==> src/rtl/fe_decode_queue.sv <==
`default_nettype none
// ============================================================================
//  Module      : fe_decode_queue
//  Description : Back-end decode queue. Buffers decoded instructions from the
//                front end in an ELS_P-deep FIFO and hands them to issue with
//                a valid/yumi handshake. A redirect flushes all wrong-path
//                entries and sends a registered one-cycle mispredict pulse,
//                with the corrected target, back to the front end.
//  Revision    : 1.0 - initial release
// ============================================================================
module fe_decode_queue #(
  parameter int WIDTH_P      = 32,
  parameter int ELS_P        = 8,
  parameter int ADDR_WIDTH_P = 16
) (
  input  logic                       clk_i,
  input  logic                       reset_i,
  // front-end side
  input  logic                       valid_i,
  input  logic [WIDTH_P-1:0]         data_i,
  output logic                       ready_o,
  // issue side
  output logic                       valid_o,
  output logic [WIDTH_P-1:0]         data_o,
  input  logic                       yumi_i,
  // redirect from branch resolution
  input  logic                       redirect_i,
  input  logic [ADDR_WIDTH_P-1:0]    redirect_target_i,
  output logic                       mis_predict_o,
  output logic [ADDR_WIDTH_P-1:0]    branch_mis_target_o,
  // occupancy
  output logic [$clog2(ELS_P+1)-1:0] count_o
);

  localparam int c_cnt_w = $clog2(ELS_P + 1);
  localparam int c_ptr_w = (ELS_P > 1) ? $clog2(ELS_P) : 1;
  localparam logic [c_cnt_w-1:0] c_full     = c_cnt_w'(ELS_P);
  localparam logic [c_cnt_w-1:0] c_cnt_one  = c_cnt_w'(1);
  localparam logic [c_ptr_w-1:0] c_ptr_last = c_ptr_w'(ELS_P - 1);
  localparam logic [c_ptr_w-1:0] c_ptr_one  = c_ptr_w'(1);

  logic [WIDTH_P-1:0]      r_mem [ELS_P];
  logic [c_ptr_w-1:0]      r_wr_ptr;
  logic [c_ptr_w-1:0]      r_rd_ptr;
  logic [c_cnt_w-1:0]      r_count;
  logic                    r_mis_predict;
  logic [ADDR_WIDTH_P-1:0] r_target;

  logic                    w_enq;
  logic                    w_deq;
  logic [c_ptr_w-1:0]      w_wr_ptr_next;
  logic [c_ptr_w-1:0]      w_rd_ptr_next;

  // Handshake terms depend only on registered state and reset, so ready_o
  // never loops back through the front-end valid.
  assign ready_o = (r_count != c_full) & ~reset_i;
  assign valid_o = (r_count != '0) & ~reset_i;
  assign data_o  = r_mem[r_rd_ptr];

  // Enqueues arriving alongside a redirect, or during the pulse cycle, are
  // stale wrong-path output from the front end and are dropped.
  assign w_enq = valid_i & ready_o & ~redirect_i & ~r_mis_predict;
  assign w_deq = yumi_i & valid_o;

  // Pointers wrap explicitly so ELS_P need not be a power of two.
  assign w_wr_ptr_next = (r_wr_ptr == c_ptr_last) ? '0 : r_wr_ptr + c_ptr_one;
  assign w_rd_ptr_next = (r_rd_ptr == c_ptr_last) ? '0 : r_rd_ptr + c_ptr_one;

  assign mis_predict_o       = r_mis_predict;
  assign branch_mis_target_o = r_target;
  assign count_o             = r_count;

  // Storage array: written on accepted enqueue, no reset needed.
  always_ff @(posedge clk_i) begin
    if (w_enq) begin
      r_mem[r_wr_ptr] <= data_i;
    end
  end

  // Pointer, occupancy and redirect-pulse state; a redirect overrides any
  // enqueue/dequeue in the same cycle.
  always_ff @(posedge clk_i) begin
    if (reset_i) begin
      r_wr_ptr      <= '0;
      r_rd_ptr      <= '0;
      r_count       <= '0;
      r_mis_predict <= 1'b0;
      r_target      <= '0;
    end else begin
      r_mis_predict <= redirect_i;
      if (redirect_i) begin
        r_target <= redirect_target_i;
        r_wr_ptr <= '0;
        r_rd_ptr <= '0;
        r_count  <= '0;
      end else begin
        if (w_enq) begin
          r_wr_ptr <= w_wr_ptr_next;
        end
        if (w_deq) begin
          r_rd_ptr <= w_rd_ptr_next;
        end
        unique case ({w_enq, w_deq})
          2'b10:   r_count <= r_count + c_cnt_one;
          2'b01:   r_count <= r_count - c_cnt_one;
          default: r_count <= r_count;
        endcase
      end
    end
  end

`ifndef SYNTHESIS
  // Issue must only consume when an entry is presented.
  always_ff @(posedge clk_i) begin
    if (!reset_i) begin
      assert (!(yumi_i && !valid_o))
        else $error("fe_decode_queue: yumi_i asserted while valid_o is low");
    end
  end
`endif

endmodule
`default_nettype wire

==> config.mk <==
export PLATFORM = asap7
export DESIGN_NAME = fe_decode_queue
export DESIGN_NICKNAME = d
export VERILOG_FILES = /design/src/rtl/fe_decode_queue.sv
export SDC_FILE = /design/constraint.sdc
export NUM_CORES = 1
export LEC_CHECK = 0
export BUFFER_PORTS_ARGS = -buffer_cell BUFx2_ASAP7_75t_R
export CORE_ASPECT_RATIO = 0.6
export CORE_MARGIN = 2.5
export CORE_UTILIZATION = 25
export CORNER = TC
export CTS_BUF_LIST = BUFx8_ASAP7_75t_R
export DETAILED_ROUTE_END_ITERATION = 16
export GPL_TIMING_DRIVEN = 1
export PLACE_DENSITY = 0.46
export SYNTH_ARGS = -nofsm -noshare
export SYNTH_HDL_FRONTEND = slang
export SYNTH_SLANG_ARGS = --single-unit
==> constraint.sdc <==
# times in ps, capacitances in fF
create_clock -name clk_i -period 380 [get_ports clk_i]
set_input_delay 38 -clock clk_i [delete_from_list [all_inputs] [get_ports clk_i]]
set_output_delay 38 -clock clk_i [all_outputs]
set_load 5 [all_outputs]
==> asap7_excerpts/config.mk <==
# From asap7/config.mk (excerpt)
# A value set with ?= is a default, which the design's own settings replace.
export DONT_USE_CELLS          = *x1p*_ASAP7* *xp*_ASAP7*
export DONT_USE_CELLS          += SDF* ICG*
export PLACE_DENSITY ?= 0.60
export MIN_ROUTING_LAYER       ?= M2
export MIN_CLK_ROUTING_LAYER   ?= M4
export MAX_ROUTING_LAYER       ?= M7
==> asap7_excerpts/tech.lef <==
# From asap7/lef/asap7_tech_1x_201209.lef (excerpt)
LAYER M2
  TYPE ROUTING ;
  DIRECTION HORIZONTAL ;
  WIDTH 0.018 ;
  PITCH 0.045 0.036 ;
END M2
LAYER M3
  TYPE ROUTING ;
  DIRECTION VERTICAL ;
  PITCH 0.036 ;
  WIDTH 0.018 ;
END M3
LAYER M4
  TYPE ROUTING ;
  DIRECTION HORIZONTAL ;
  PITCH 0.048 ;
  WIDTH 0.024 ;
END M4
LAYER M5
  TYPE ROUTING ;
  DIRECTION VERTICAL ;
  PITCH 0.048 ;
  WIDTH 0.024 ;
END M5
LAYER M6
  TYPE ROUTING ;
  DIRECTION HORIZONTAL ;
  PITCH 0.064 ;
  WIDTH 0.032 ;
END M6
LAYER M7
  TYPE ROUTING ;
  DIRECTION VERTICAL ;
  PITCH 0.064 ;
  WIDTH 0.032 ;
  TYPE ROUTING ;
  DIRECTION VERTICAL ;
END M7
# From asap7/lef/asap7sc7p5t_28_R_1x_220121a.lef (excerpt)
SITE asap7sc7p5t
  CLASS CORE ;
  SIZE 0.054 BY 0.270 ;
END asap7sc7p5t
==> asap7_excerpts/setRC.tcl <==
# From asap7/setRC.tcl (excerpt)
# kohm/um and fF/um, for estimates until the routed wires are extracted.
set_layer_rc -layer M2 -resistance 4.62311E-02 -capacitance 1.84542E-01
set_layer_rc -layer M3 -resistance 3.63251E-02 -capacitance 1.53955E-01
set_layer_rc -layer M4 -resistance 2.03083E-02 -capacitance 1.89434E-01
set_layer_rc -layer M5 -resistance 1.93005E-02 -capacitance 1.71593E-01
set_layer_rc -layer M6 -resistance 1.18619E-02 -capacitance 1.76146E-01
set_layer_rc -layer M7 -resistance 1.25311E-02 -capacitance 1.47030E-01
set_wire_rc -signal -resistance 3.23151E-02 -capacitance 1.73323E-01
set_wire_rc -clock -resistance 5.13971E-02 -capacitance 1.44549E-01
==> asap7_excerpts/cells.lib <==
/* Parts of the Liberty data used for synthesis and timing (excerpt, values as in the source). It
   holds, for a selection of cell families, the type with the most instances after synthesis of run
   1. Some cells of the worst setup path after layout of run 1 are included. Delay tables are given
   for some arcs of that path, cut to the rows and columns near its slews and loads. Where several
   tables fit an arc's edges, the slowest sets its delay; tables that set no delay on this path are
   left out. The other tables are samples, cut to their first index points. Units and nominal
   conditions, the same in each file, are given once. Everything else is left out. */
/* asap7/lib/NLDM/asap7sc7p5t_INVBUF_RVT_TT_nldm_220122.lib.gz */
library (asap7sc7p5t_INVBUF_RVT_TT_nldm_211120) {
  delay_model : table_lookup;
  capacitive_load_unit (1,ff);
  leakage_power_unit : "1pW";
  time_unit : "1ps";
  voltage_unit : "1V";
  nom_temperature : 25;
  nom_voltage : 0.7;
  operating_conditions (PVT_0P7V_25C) {
    process : 1;
    temperature : 25;
    voltage : 0.7;
  }
  lu_table_template (delay_template_7x7_x1) {
    variable_1 : input_net_transition;
    variable_2 : total_output_net_capacitance;
  }
  cell (BUFx16f_ASAP7_75t_R) {
    area : 0.32076;
    pin (Y) {
      direction : output;
      function : "A";
      max_capacitance : 737.28;
      timing () {
        related_pin : "A";
        timing_sense : positive_unate;
        timing_type : combinational;
        cell_fall (delay_template_7x7_x1) {
          index_1 ("10, 20, 40");
          index_2 ("23.04, 46.08");
          values ( \
            "25.8161, 31.7075", \
            "29.5001, 35.3954", \
            "36.2602, 42.1733" \
          );
        }
      }
    }
    pin (A) {
      direction : input;
      capacitance : 2.34187;
    }
  }
  cell (INVx1_ASAP7_75t_R) {
    area : 0.04374;
    leakage_power () {
      value : 51.1588;
    }
    pin (Y) {
      direction : output;
      function : "!A";
      max_capacitance : 46.08;
    }
    pin (A) {
      direction : input;
      capacitance : 0.619928;
    }
  }
  cell (INVx4_ASAP7_75t_R) {
    area : 0.08748;
    pin (Y) {
      direction : output;
      function : "!A";
      max_capacitance : 184.32;
      timing () {
        related_pin : "A";
        timing_sense : negative_unate;
        timing_type : combinational;
        cell_fall (delay_template_7x7_x1) {
          index_1 ("20, 40");
          index_2 ("5.76, 11.52, 23.04");
          values ( \
            "13.0611, 18.2537, 27.7135", \
            "17.405, 24.3913, 34.9901" \
          );
        }
      }
    }
    pin (A) {
      direction : input;
      capacitance : 2.33645;
    }
  }
}
/* asap7/lib/NLDM/asap7sc7p5t_OA_RVT_TT_nldm_211120.lib.gz */
library (asap7sc7p5t_OA_RVT_TT_nldm_211120) {
  lu_table_template (delay_template_7x7_x1) {
    variable_1 : input_net_transition;
    variable_2 : total_output_net_capacitance;
  }
  cell (OA21x2_ASAP7_75t_R) {
    area : 0.10206;
    leakage_power () {
      value : 177.822;
    }
    pin (Y) {
      direction : output;
      function : "(A1 * B) + (A2 * B)";
      max_capacitance : 92.16;
      timing () {
        related_pin : "B";
        timing_sense : positive_unate;
        timing_type : combinational;
        when : "(A1 * !A2)";
        cell_fall (delay_template_7x7_x1) {
          index_1 ("10, 20");
          index_2 ("1.44, 2.88");
          values ( \
            "18.7101, 21.695", \
            "22.3075, 25.2924" \
          );
        }
      }
    }
    pin (A1) {
      direction : input;
      capacitance : 0.554684;
    }
    pin (A2) {
      direction : input;
      capacitance : 0.584891;
    }
    pin (B) {
      direction : input;
      capacitance : 0.572654;
    }
  }
}
/* asap7/lib/NLDM/asap7sc7p5t_SEQ_RVT_TT_nldm_220123.lib */
library (asap7sc7p5t_SEQ_RVT_TT_nldm_220123) {
  lu_table_template (delay_template_7x7) {
    variable_1 : input_net_transition;
    variable_2 : total_output_net_capacitance;
  }
  power_lut_template (passive_power_template_7x1) {
    variable_1 : input_transition_time;
  }
  cell (DFFHQNx1_ASAP7_75t_R) {
    area : 0.2916;
    leakage_power () {
      value : 229.737;
    }
    pin (QN) {
      direction : output;
      function : "IQN";
      max_capacitance : 46.08;
    }
    pin (CLK) {
      direction : input;
      capacitance : 0.474736;
      internal_power () {
        when : "(!D * !QN)";
        fall_power (passive_power_template_7x1) {
          index_1 ("5, 10");
          values ( \
            "0.573837, 0.570405" \
          );
        }
      }
    }
    pin (D) {
      direction : input;
      capacitance : 0.558822;
    }
    ff (IQN,IQNN) {
      clocked_on : "CLK";
      next_state : "!D";
    }
  }
  cell (DFFHQNx3_ASAP7_75t_R) {
    area : 0.32076;
    pin (QN) {
      direction : output;
      function : "IQN";
      max_capacitance : 92.16;
      timing () {
        related_pin : "CLK";
        timing_sense : non_unate;
        timing_type : rising_edge;
        cell_rise (delay_template_7x7) {
          index_1 ("10, 20, 40");
          index_2 ("5.76, 11.52");
          values ( \
            "73.8326, 85.5842", \
            "77.0679, 88.8184", \
            "82.5068, 94.2572" \
          );
        }
      }
    }
    pin (CLK) {
      direction : input;
      capacitance : 0.475262;
    }
    pin (D) {
      direction : input;
      capacitance : 0.55868;
    }
    ff (IQN,IQNN) {
      clocked_on : "CLK";
      next_state : "!D";
    }
  }
}
/* asap7/lib/NLDM/asap7sc7p5t_SIMPLE_RVT_TT_nldm_211120.lib.gz */
library (asap7sc7p5t_SIMPLE_RVT_TT_nldm_211120) {
  lu_table_template (delay_template_7x7_x1) {
    variable_1 : input_net_transition;
    variable_2 : total_output_net_capacitance;
  }
  power_lut_template (power_template_7x7_x1) {
    variable_1 : input_transition_time;
    variable_2 : total_output_net_capacitance;
  }
  cell (NAND2x1_ASAP7_75t_R) {
    area : 0.08748;
    leakage_power () {
      value : 91.2355;
    }
    pin (Y) {
      direction : output;
      function : "(!A) + (!B)";
      max_capacitance : 46.08;
      internal_power () {
        related_pin : "B";
        rise_power (power_template_7x7_x1) {
          index_1 ("5, 10, 20");
          index_2 ("0.72, 1.44");
          values ( \
            "0.193895, 0.201608", \
            "0.186267, 0.19231", \
            "0.178721, 0.183319" \
          );
        }
      }
    }
    pin (A) {
      direction : input;
      capacitance : 0.990183;
    }
    pin (B) {
      direction : input;
      capacitance : 0.990331;
    }
  }
  cell (OR3x1_ASAP7_75t_R) {
    area : 0.08748;
    pin (Y) {
      direction : output;
      function : "(A) + (B) + (C)";
      max_capacitance : 46.08;
      timing () {
        related_pin : "C";
        timing_sense : positive_unate;
        timing_type : combinational;
        cell_fall (delay_template_7x7_x1) {
          index_1 ("10, 20");
          index_2 ("0.72, 1.44, 2.88");
          values ( \
            "29.074, 32.6708, 38.621", \
            "31.1625, 34.7543, 40.6799" \
          );
        }
      }
    }
    pin (A) {
      direction : input;
      capacitance : 0.591509;
    }
    pin (B) {
      direction : input;
      capacitance : 0.553062;
    }
    pin (C) {
      direction : input;
      capacitance : 0.553348;
    }
  }
}
== After elaboration in Yosys (flattened, before gate mapping) ==
Memory sizes are Yosys's and may differ from the RTL's. A register that Yosys moved wholly into a read port is not among the register bits.
Cells that the tools add are included.

* Flip-flop bits (word level): 27
* RAM bits: 256
* Input port bits: 53
* Logic and storage cells: 34
* Memories kept: 1

{| class="wikitable"
|+ Memories
! name !! words !! bits a word !! read ports !! clocked after memory_dff !! wr ports !! line !! RTL
|-
| r_mem || 8 || 32 || 1 || 1 || 1 || 42 || <nowiki>logic [WIDTH_P-1:0] r_mem [ELS_P];</nowiki>
|}

* Add/subtract/negate cells: 4
* Eq/ne operators: 5
* Muxes and demuxes: 7
* Bitwise logic cells: 9
* Reduce and logical (&&, ||, !) cells: 3

{| class="wikitable"
|+ Operator list
! kind !! number
|-
| 3-bit two-way mux || 4
|-
| 4-bit case mux with 2 select lines || 1
|-
| 3-bit by 1-bit adder with 3-bit output, second input constant || 2
|-
| 1-bit AND || 6
|-
| 3-bit equality test, second input constant || 2
|-
| 4-bit by 1-bit adder with 4-bit output, second input constant || 1
|-
| 4-bit inequality test, second input constant || 1
|-
| 4-bit nonzero test || 1
|-
| 4-bit by 1-bit subtractor with 4-bit output, second input constant || 1
|-
| 1-bit NOT || 3
|-
| 2-bit by 1-bit equality test with 1-bit output, second input constant || 1
|-
| 2-bit equality test, second input constant || 1
|-
| 1-bit two-way mux || 2
|-
| 2-bit nonzero test || 1
|-
| 2-bit OR reduction || 1
|}

== Depth between registers and ports, before layout ==
Gate-level depths: netlist of run 1.

* Depth after elaboration: 7
* Mapped depth: 10
* Mapped depth without buffers: 8

== Worst setup path before layout of run 1 ==
No wires, ideal clock.

* Path kind: reg-to-reg
* Start point: register r_count[3] (netlist: count_o[3])
* End point: register r_count[2] (netlist: count_o[2])
* Setup time: 17.9 ps
* Arrival: 287.8 ps
* Required time: 362.1 ps
* Setup slack: 74.4 ps
* Stages on the path, launching flop included: 10
* Path buffers: 1
* Clock period less this slack: 305.6 ps
* Cell sequence: DFFHQNx1 INVx1 AO211x2 BUFx6f AND2x2 FAx1 INVx1 OR3x1 AND3x1 OA21x2

* Word-level cells in the longest chain between the ends: 7

{| class="wikitable"
|+ Ends and longest elaborated chain
! element !! line !! RTL
|-
| from (decl) || 45 || <nowiki>logic [c_cnt_w-1:0] r_count;</nowiki>
|-
| from (signal assigned) || 104 || <nowiki>2'b10: r_count <= r_count + c_cnt_one;</nowiki>
|-
| from (signal assigned) || 105 || <nowiki>2'b01: r_count <= r_count - c_cnt_one;</nowiki>
|-
| from (signal assigned) || 106 || <nowiki>default: r_count <= r_count;</nowiki>
|-
| 4-bit inequality test || 56 || <nowiki>assign ready_o = (r_count != c_full) & ~reset_i;</nowiki>
|-
| 1-bit AND || 56 ||
|-
| 1-bit AND (3 in a row) || 62 || <nowiki>assign w_enq = valid_i & ready_o & ~redirect_i & ~r_mis_predict;</nowiki>
|-
| 2-bit by 1-bit equality test with 1-bit output or 2-bit equality test (tied branches) || 103 || <nowiki>unique case ({w_enq, w_deq})</nowiki>
|-
| 4-bit case mux with 2 select lines or 2-bit nonzero test (tied branches) || - ||
|}

Parallel ways exist; a longest one is shown, timed or not.
A chain may end at the register's enable or synchronous reset.

== Use of the excerpt's cells after synthesis of run 1 ==
{| class="wikitable"
|+ Cells by type
! cell !! number !! area (µm²)
|-
| NAND2x1 || 307 || 26.856
|-
| DFFHQNx1 || 286 || 83.398
|-
| OA21x2 || 228 || 23.270
|-
| INVx1 || 142 || 6.211
|-
| OR3x1 || 37 || 3.237
|-
| other types (21) || 488 || 50.461
|-
| total || 1488 || 193.433
|}

== Worst setup path after layout of run 1, arc by arc ==
With extracted wires. A load is pins plus wire; the timer also models wire resistance, so a delay can differ from the table's value at that load.

* Path kind: reg-to-output
* Launch clock arrival: 83.9 ps

{| class="wikitable"
|+ Arcs
! cell !! arc !! transitions !! wire delay to the input (ps) !! slew at the input (ps) !! fanout !! load capacitance (fF) !! arc delay (ps) !! output arrival (ps)
|-
| DFFHQNx3 || CLK to QN || rise to rise || 0.0 || 14.9 || 3 || 6.05 || 75.9 || 159.8
|-
| INVx4 || A to Y || rise to fall || 0.2 || 39.2 || 3 || 5.94 || 17.3 || 177.2
|-
| BUFx16f || A to Y || fall to fall || 0.4 || 19.9 || 37 || 37.27 || 28.7 || 206.4
|-
| OA211x2 || B to Y || fall to fall || 19.1 || 64.3 || 1 || 0.94 || 54.8 || 280.3
|-
| OR3x1 || C to Y || fall to fall || 0.1 || 14.3 || 1 || 0.66 || 29.7 || 310.0
|-
| OA21x2 || B to Y || fall to fall || 0.1 || 12.8 || 1 || 1.71 || 20.2 || 330.2
|-
| BUFx6f || A to Y || fall to fall || 0.3 || 14.6 || 1 || 5.21 || 20.8 || 351.4
|}

* Arrival: 352.1 ps
* Required time: 342.0 ps
* Setup slack: -10.1 ps

==> reports/results.ini, run 1 <==
[synthesis]
ys.warnings.count = 1
synthDistinctLibCells = 26
netlist_area_um2 = 193.4
synthArstFlopShare_pct = 0
avgSynthCellArea_um2 = 0.1300
synth_most_common_cell = NAND2x1
yosysTopAreaCellShare_pct = 43.11
yosys.area.top_type = DFFHQNx1
ys_seq_elements = 286
ys_top_cells_by_count = 307 x NAND2x1, 286 x DFFHQNx1, 228 x OA21x2, 142 x INVx1, 115 x OA211x2
synthCells = 1488
ys_top_cells_by_area = DFFHQNx1 43%, NAND2x1 14%, OA21x2 12%
syn-num-nets = 1542
synth_ff_type = DFFHQNx1
ys_seq_area_share_pct = 43.11

[timing]
setup_viol = 19
hold_viol = 0
fin_ws_ps = -10.09
fin_skew_ps = 5.927
min_period_ps = 390.1
clock.fmax_mhz = 2563
tns_ps = -76.81
finalCritPeriodShare_pct = 102.7
rsz0062_at_grt = yes
worst_pin_slew_ps = 131.6
max_slew_margin_pct = 58.89
finalMaxSlewViolations = 0

[route]
wl_per_cell_um = 2.692
vias = 13520
postRouteAntennaNets = 0
wirelength_mm = 4.997
vias_per_cell = 7.282
firstDrtPassIters = 4
drc = 0
drt-initial-drc-count = 238

[setup_path]
r2r_start = count_o[2]$_SDFFE_PP0P_
slowest_delay_ps = 76
critical_path_class = register to primary output
worstRegToRegCells = 6
cp_data_arrival_time_ps = 352
cp.required_ps = 342
worst-path-stages = 6
crit_path_max_fanout = 37
cp.buffers_inverters = 3
end_kind = primary output
slowest_stage = DFFHQNx3
start_kind = register
critPathTopFamily = flip-flops
crit_chain = INVx4, BUFx16f, OA211x2, OR3x1, OA21x2, BUFx6f

[layout]
n_antenna_cell = 0
final_cells = 1856
area_delta_synth_final_pct = 13.10
fin_area_um2 = 218.8
fin_util_pct = 28.60
finalNetCount = 1692
drive_gt1_share_pct = 39.81
regArea_um2 = 83.46
fillCellCount = 3388
multi_input_area_um2 = 91.58

[global_route]
grt.overflow.total = 0
grt_pass1_wl_mm = 7.172
grt_max_degree = 62
grtUsageTotal_pct = 5.348
grt_pass1_vias = 11790

[min_path]
hold-path-cell-count = 3
hp-class = primary input to register
worstHoldStart = data_i[22]

[placement]
place_area_um2 = 199.3
place_hpwl_mm = 2.768
gp_congestion = 0.5101
dp_cells = 1717
port_buffers = 107

[clock_network]
cts_tree = done
cts_buffer_depth = 3
cts-htree-levels = 2
cts_buffers = 36
clock_sinks = 286
clk_latency_ps = 84
root_buffer = BUFx8
clk_pin_slew_ps = 17

[power_and_ir_drop]
powerDensity_nw_per_um2 = 9088
power_leakage_nw = 237.4
ir_drop_mv = 2.725

[die]
dieArea_um2 = 1086
core_um2 = 764.8
start_util_pct = 25.29
ios = 108
fp.dieH_um = 26.55
die_w_um = 40.91
rows = 79

[job]
max-cap-violations = 0

[outcome]
violations = setup timing
status = finished with violations

[registers in the layout (all words and copies together) (netlist names), named ones only]
signal	cells
r_rd_ptr	3
mis_predict_o	1
branch_mis_target_o	16
count_o	4
r_wr_ptr	3
r_mem	256
[cells in the final DEF (no fill, tap or decap), drive strengths merged, types with 3 or more instances in the layout]
master	synthesis	routed
NAND2	307	307
DFFHQN	286	286
BUF	112	264
OA21	228	228
INV	142	160
OA211	115	115
AO21	96	96
NOR2	66	66
OR3	37	37
OR2	33	33
OAI21	33	33
AND2	7	7
OR4	6	6
AND3	5	5
XNOR2	4	4
AND4	3	3
[timing repair]
| action | 4_1_cts | 5_1_grt |
|---|---|---|
| setup buffers | 6 | 0 |
| endpoints found under the hold margin | 271 | 1 |
| resized for setup | 121 | 9 |
| pin swaps | 11 | 6 |
| endpoints found under the setup margin | 32 | 32 |
| cloned | 13 | 3 |
| hold buffers | 58 | 1 |
[routing by layer]
metal  wire length [µm]  up-vias  track usage (%)
M7                    0        -                0
M6                    0        0                0
M5                  179        0            1.336
M4                  372      145            1.865
M3                 2028      580            9.032
M2                 2415     7605            14.04
M1                    -     5185                -
[per-stage QoR]
| stage | setup slack, ps | hold WS, ps | power, mW |
|---|---|---|---|
| 6_report | -10.09 | 5.386 | 1.988 |
| 2_1_floorplan | 74.38 | 46.20 | 1.211 |
| 4_1_cts | -9.471 | 0.06194 | 2.008 |
| 3_3_place_gp | 61.94 | 64.85 | 1.281 |
| 3_5_place_dp | 59.76 | 64.72 | 1.281 |
| 5_1_grt | -24.23 | 0.01446 | 2.054 |
[worst paths after layout]
path                                                to  slack (ps)
worst max-delay path                        data_o[20]         -10
worst min-delay path            r_mem[0][22]$_DFFE_PP_           5
worst max register to register  r_mem[7][20]$_DFFE_PP_          56
worst min register to register  r_mem[6][29]$_DFFE_PP_          65
[where the power goes]
group	switching, mW	internal, mW
Sequential	0.0267	0.948
Clock	0.331	0.366
Combinational	0.139	0.177
[cells by family (layout without fill, tap and decap cells)]
logic type,count (synthesis),count (layout),synth area share [%]
DFF,286,286,43.11
adders and majority gates,1,1,0.1055
AOI/OAI and AO/OA,475,475,25.57
xor gates and xnor gates,5,5,0.4146
buffers and inverters,254,424,9.542
and+or+nand+nor,467,467,21.26
[final cells by class]
| type | count | share of cell area (%) |
|---|---|---|
| Clock buffer | 40 | 3.199 |
| Clock inverter | 18 | 0.4132 |
| Inverter | 142 | 2.879 |
| Multi-Input combinational cell | 948 | 41.86 |
| Sequential cell | 286 | 38.15 |
| Tap cell | 198 | 2.639 |
| Timing Repair Buffer | 224 | 10.86 |
[tightest hold or removal path, stage by stage]
cell    delay (ps)
BUFx2           15
BUFx2           26
AO21x1          25
No activity file was read; power rests on OpenSTA's default activity.
==> run 2, diff against run 1 <==
- CORE_MARGIN: 2.5 -> 1.5
- PLACE_DENSITY: 0.46 -> unset
==> reports/results.ini, run 2 (synthesis results as in run 1) <==
[layout]
layout_common_cells = 303 x NAND2x1, 284 x DFFHQNx1, 228 x OA21x2
layout.cells.most_common = NAND2x1
largest_reg_flops = 256
regMostFlops = r_mem
drive_gt1_share_pct = 40.37
regArea_um2 = 83.46
multi_input_area_um2 = 91.81
fillCellCount = 3279
finalNetCount = 1697
area_delta_synth_final_pct = 14.02
n_antenna_cell = 0

[route]
wirelength_mm = 4.680
vias_per_cell = 7.226
wl_per_cell_um = 2.509
drc = 0
vias = 13480
postRouteAntennaNets = 0
drt-initial-drc-count = 222
firstDrtPassIters = 4

[global_route]
grt_pass1_vias = 12220
grt.overflow.total = 0
grtUsageTotal_pct = 5.654
grt_max_degree = 65
grt_pass1_wl_mm = 6.929

[clock_network]
clock_sinks = 286
root_buffer = BUFx8
clk_pin_slew_ps = 16
clk_latency_ps = 85
cts_buffers = 35
cts_tree = done
cts_buffer_depth = 3
cts-htree-levels = 2

[outcome]
violations = setup timing
status = finished with violations

[placement]
place_hpwl_mm = 2.750
pre_cts_ws_ps = 44.03
port_buffers = 107
gp_congestion = 0.5319

[die]
rows = 79
dieArea_um2 = 955.1
ios = 108
start_util_pct = 25.29
core_um2 = 764.8
die_w_um = 38.91
fp.dieH_um = 24.55

[timing]
clock.fmax_mhz = 2562
hold_viol = 0
max_slew_margin_pct = 53.66
fin_ws_ps = -10.39
setup_viol = 17
finalMaxSlewViolations = 0
rsz0062_at_grt = yes
min_period_ps = 390.4
fin_skew_ps = 7.158
finalCritPeriodShare_pct = 102.7
worst_pin_slew_ps = 148.3

[power_and_ir_drop]
power_leakage_nw = 241.9
ir_drop_mv = 2.759
powerDensity_nw_per_um2 = 9007
p_total_mw = 1.987

[setup_path]
r2r_start = count_o[2]$_SDFFE_PP0P_
end_kind = primary output
r2r_setup_slack_ps = 41
cp.required_ps = 342
start_kind = register
cp_data_arrival_time_ps = 352
crit_path_max_fanout = 33
critical_path_class = register to primary output

[min_path]
hp-class = primary input to register
worstHoldStart = data_i[17]

[job]
max-cap-violations = 0

[run 2: report_power, final]
| group | switching [mW] | internal, mW | leakage [nW] | total, mW |
|---|---|---|---|---|
| Combinational | 0.138 | 0.175 | 170 | 0.313 |
| Clock | 0.336 | 0.362 | 10.3 | 0.697 |
| Sequential | 0.0279 | 0.948 | 61.8 | 0.976 |
| Total | 0.502 | 1.48 | 242 | 1.99 |
[run 2: path summary, 6_finish.rpt]
| path | to | depth (start not counted) |
|---|---|---|
| max | data_o[31] | 6 |
| min | r_mem[2][17]$_DFFE_PP_ | 3 |
| max reg2reg | r_mem[7][16]$_DFFE_PP_ | 6 |
| min reg2reg | r_mem[6][23]$_DFFE_PP_ | 2 |
[run 2: area by class of cell]
class | count | area share (%)
Inverter | 142 | 2.882
Multi-Input combinational cell | 948 | 41.63
Sequential cell | 286 | 37.84
Tap cell | 198 | 2.618
Timing Repair Buffer | 230 | 11.29
Clock buffer | 39 | 3.094
Clock inverter | 22 | 0.6478
[run 2: timing repair]
action,CTS,global route
endpoints found under the hold margin,271,0
setup buffers,4,2
hold buffers,55,0
gates resized for setup,116,30
endpoints found under the setup margin,32,32
pin swaps,33,12
cloned,12,5
[run 2: worst max-delay path: stages (launching register included)]
cell	delay [ps]
DFFHQNx3	72
BUFx12f	27
BUFx12f	24
OA211x2	54
OR3x1	29
OA21x2	20
BUFx6f	21
[run 2: per-stage QoR]
step | TNS, ps | cells | hold slack [ps] | area (µm²) | utilization (%)
2_1_floorplan | 0 | 1488 | 46.20 | 193.4 | -
3_3_place_gp | 0 | 1726 | 64.84 | 200.1 | 26.16
3_5_place_dp | 0 | 1726 | 64.73 | 200.1 | 26.16
4_1_cts | -144.0 | 1858 | 0.03854 | 218.7 | 28.59
5_1_grt | -479.5 | 1865 | 1.074 | 220.6 | 28.84
6_report | -95.80 | 1865 | 5.319 | 220.6 | 28.84
[run 2: per-layer routing]
| metal | track usage, % | up-vias | wire length, µm |
|---|---|---|---|
| M4 | 2.170 | 121 | 503 |
| M5 | 1.006 | 0 | 117 |
| M2 | 14.87 | 7443 | 2132 |
| M6 | 0 | 0 | 0 |
| M7 | 0 | - | 0 |
| M1 | - | 5199 | - |
| M3 | 9.759 | 713 | 1926 |
==> run 3, diff against run 2 <==
- clock period: 380 -> 415 ps (I/O delays scaled with it)
==> reports/results.ini, run 3 (synthesis results as in run 1) <==
[outcome]
status = complete, no violations

[route]
top_layer = M5
dr_wl_m4_um = 485
drc = 0
wirelength_mm = 4.550
postRouteAntennaNets = 0
wl_per_cell_um = 2.507
vias_per_cell = 7.299
drt-m2-wl_mm = 2.078
dr_wl_m3_mm = 1.855
drt-initial-drc-count = 267
firstDrtPassIters = 4
vias = 13250

[layout]
area_delta_synth_final_pct = 9.859
drive_gt1_share_pct = 38.40
final_cells = 1815
regMostFlops = r_mem
fin_util_pct = 27.79
largest_reg_flops = 256
n_antenna_cell = 0
layout_common_cells = 306 x NAND2x1, 284 x DFFHQNx1, 228 x OA21x2
layout.cells.most_common = NAND2x1
finalNetCount = 1647

[power_and_ir_drop]
p_total_mw = 1.794
powerDensity_nw_per_um2 = 8443
ir_drop_mv = 2.260
power_leakage_nw = 223.5

[setup_path]
cp_data_arrival_time_ps = 361
start_kind = register
cp.required_ps = 374
end_kind = primary output
slowest_delay_ps = 84
critical_path_class = register to primary output
crit_path_max_fanout = 40
crit_chain = BUFx6f, BUFx24, OA211x2, OR3x1, OA21x2, BUFx2
slowest_stage = DFFHQNx3

[die]
die_w_um = 38.91
ios = 108
fp.dieH_um = 24.55
core_um2 = 764.8
start_util_pct = 25.29
rows = 79
dieArea_um2 = 955.1

[clock_network]
clk_latency_ps = 84
cts_tree = done
cts_buffers = 35
cts_buffer_depth = 3
root_buffer = BUFx8
cts-htree-levels = 2
clk_pin_slew_ps = 16
clock_sinks = 286

[timing]
worst_pin_slew_ps = 158.3
hold_ws_ps = 6.490
rsz0062_at_grt = yes
finalCritPeriodShare_pct = 97.01
setup_viol = 0
fin_skew_ps = 6.159
finalMaxSlewViolations = 0
hold_viol = 0
min_period_ps = 402.6
fin_ws_ps = 12.41
max_slew_margin_pct = 50.53
clock.fmax_mhz = 2484

[global_route]
grt_pass1_vias = 11940
grtUsageTotal_pct = 5.298
grt_max_degree = 129
grt_pass1_wl_mm = 6.581
grt.overflow.total = 0

[placement]
gp_congestion = 0.5388
pre_cts_ws_ps = 84.99
place_hpwl_mm = 2.697
port_buffers = 107
dp_cells = 1709

[min_path]
hp-class = primary input to register

[job]
max-cap-violations = 0

run 3: cell count changes in the layout (fill, tap and decap cells not counted), sizes merged:
cell  previous run  this run
INV            163       162
BUF            269       220
run 3: timing repair:
item                                    in CTS  in global routing
endpoints found under the setup margin      30                 31
gates cloned                                 1                  6
pin swaps                                   13                 12
setup buffers                                0                  6
hold endpoints to repair                   255                  0
hold buffers                                32                  0
gates resized for setup                      3                 18
run 3: routing by layer:
metal / vias to the layer above / global-route usage [%]
M7: - / 0
M6: 0 / 0
M5: 0 / 1.080
M4: 127 / 2.103
M3: 695 / 8.985
M2: 7327 / 13.94
M1: 5099 / -
run 3: power by group:
part	leakage [nW]	switching, mW	total, mW	internal [mW]
combinational	151	0.119	0.256	0.137
clock	10.5	0.307	0.645	0.338
sequential	61.8	0.0252	0.893	0.868
run 3: per-stage QoR:
stage,area [µm²],setup TNS (ps)
finish,212.5,0
global route,212.5,-5.852
CTS,209.7,0
detailed placement,198.5,0
global placement,198.5,0
floorplan,193.4,0
run 3: path summary, 6_finish.rpt:
path	from	end	slack [ps]	cells after the start
setup / recovery	register	data_o[28]	12	6
setup reg to reg	count_o[0]$_SDFFE_PP0P_	r_mem[1][11]$_DFFE_PP_	72	6
hold reg to reg	r_mem[6][29]$_DFFE_PP_	r_mem[6][29]$_DFFE_PP_	65	2
hold / removal	redirect_target_i[2]	branch_mis_target_o[2]$_SDFFE_PP0P_	6	4
run 3: layout make-up:
type	count	area, µm²
multi-input combinational	948	91.64
fill	3296	552.3
sequential	286	83.46
clock buffer	40	6.998
inverter	142	6.284
timing repair buffer	180	16.99
clock inverter	21	1.371
tap	198	5.774
run 3: critical path: cells and delay by family, from the launching register on:
kind / cells / cell delay [ps]
compound gates: 2 / 61
simple gates: 1 / 29
buf+inv: 3 / 90
flops: 1 / 84
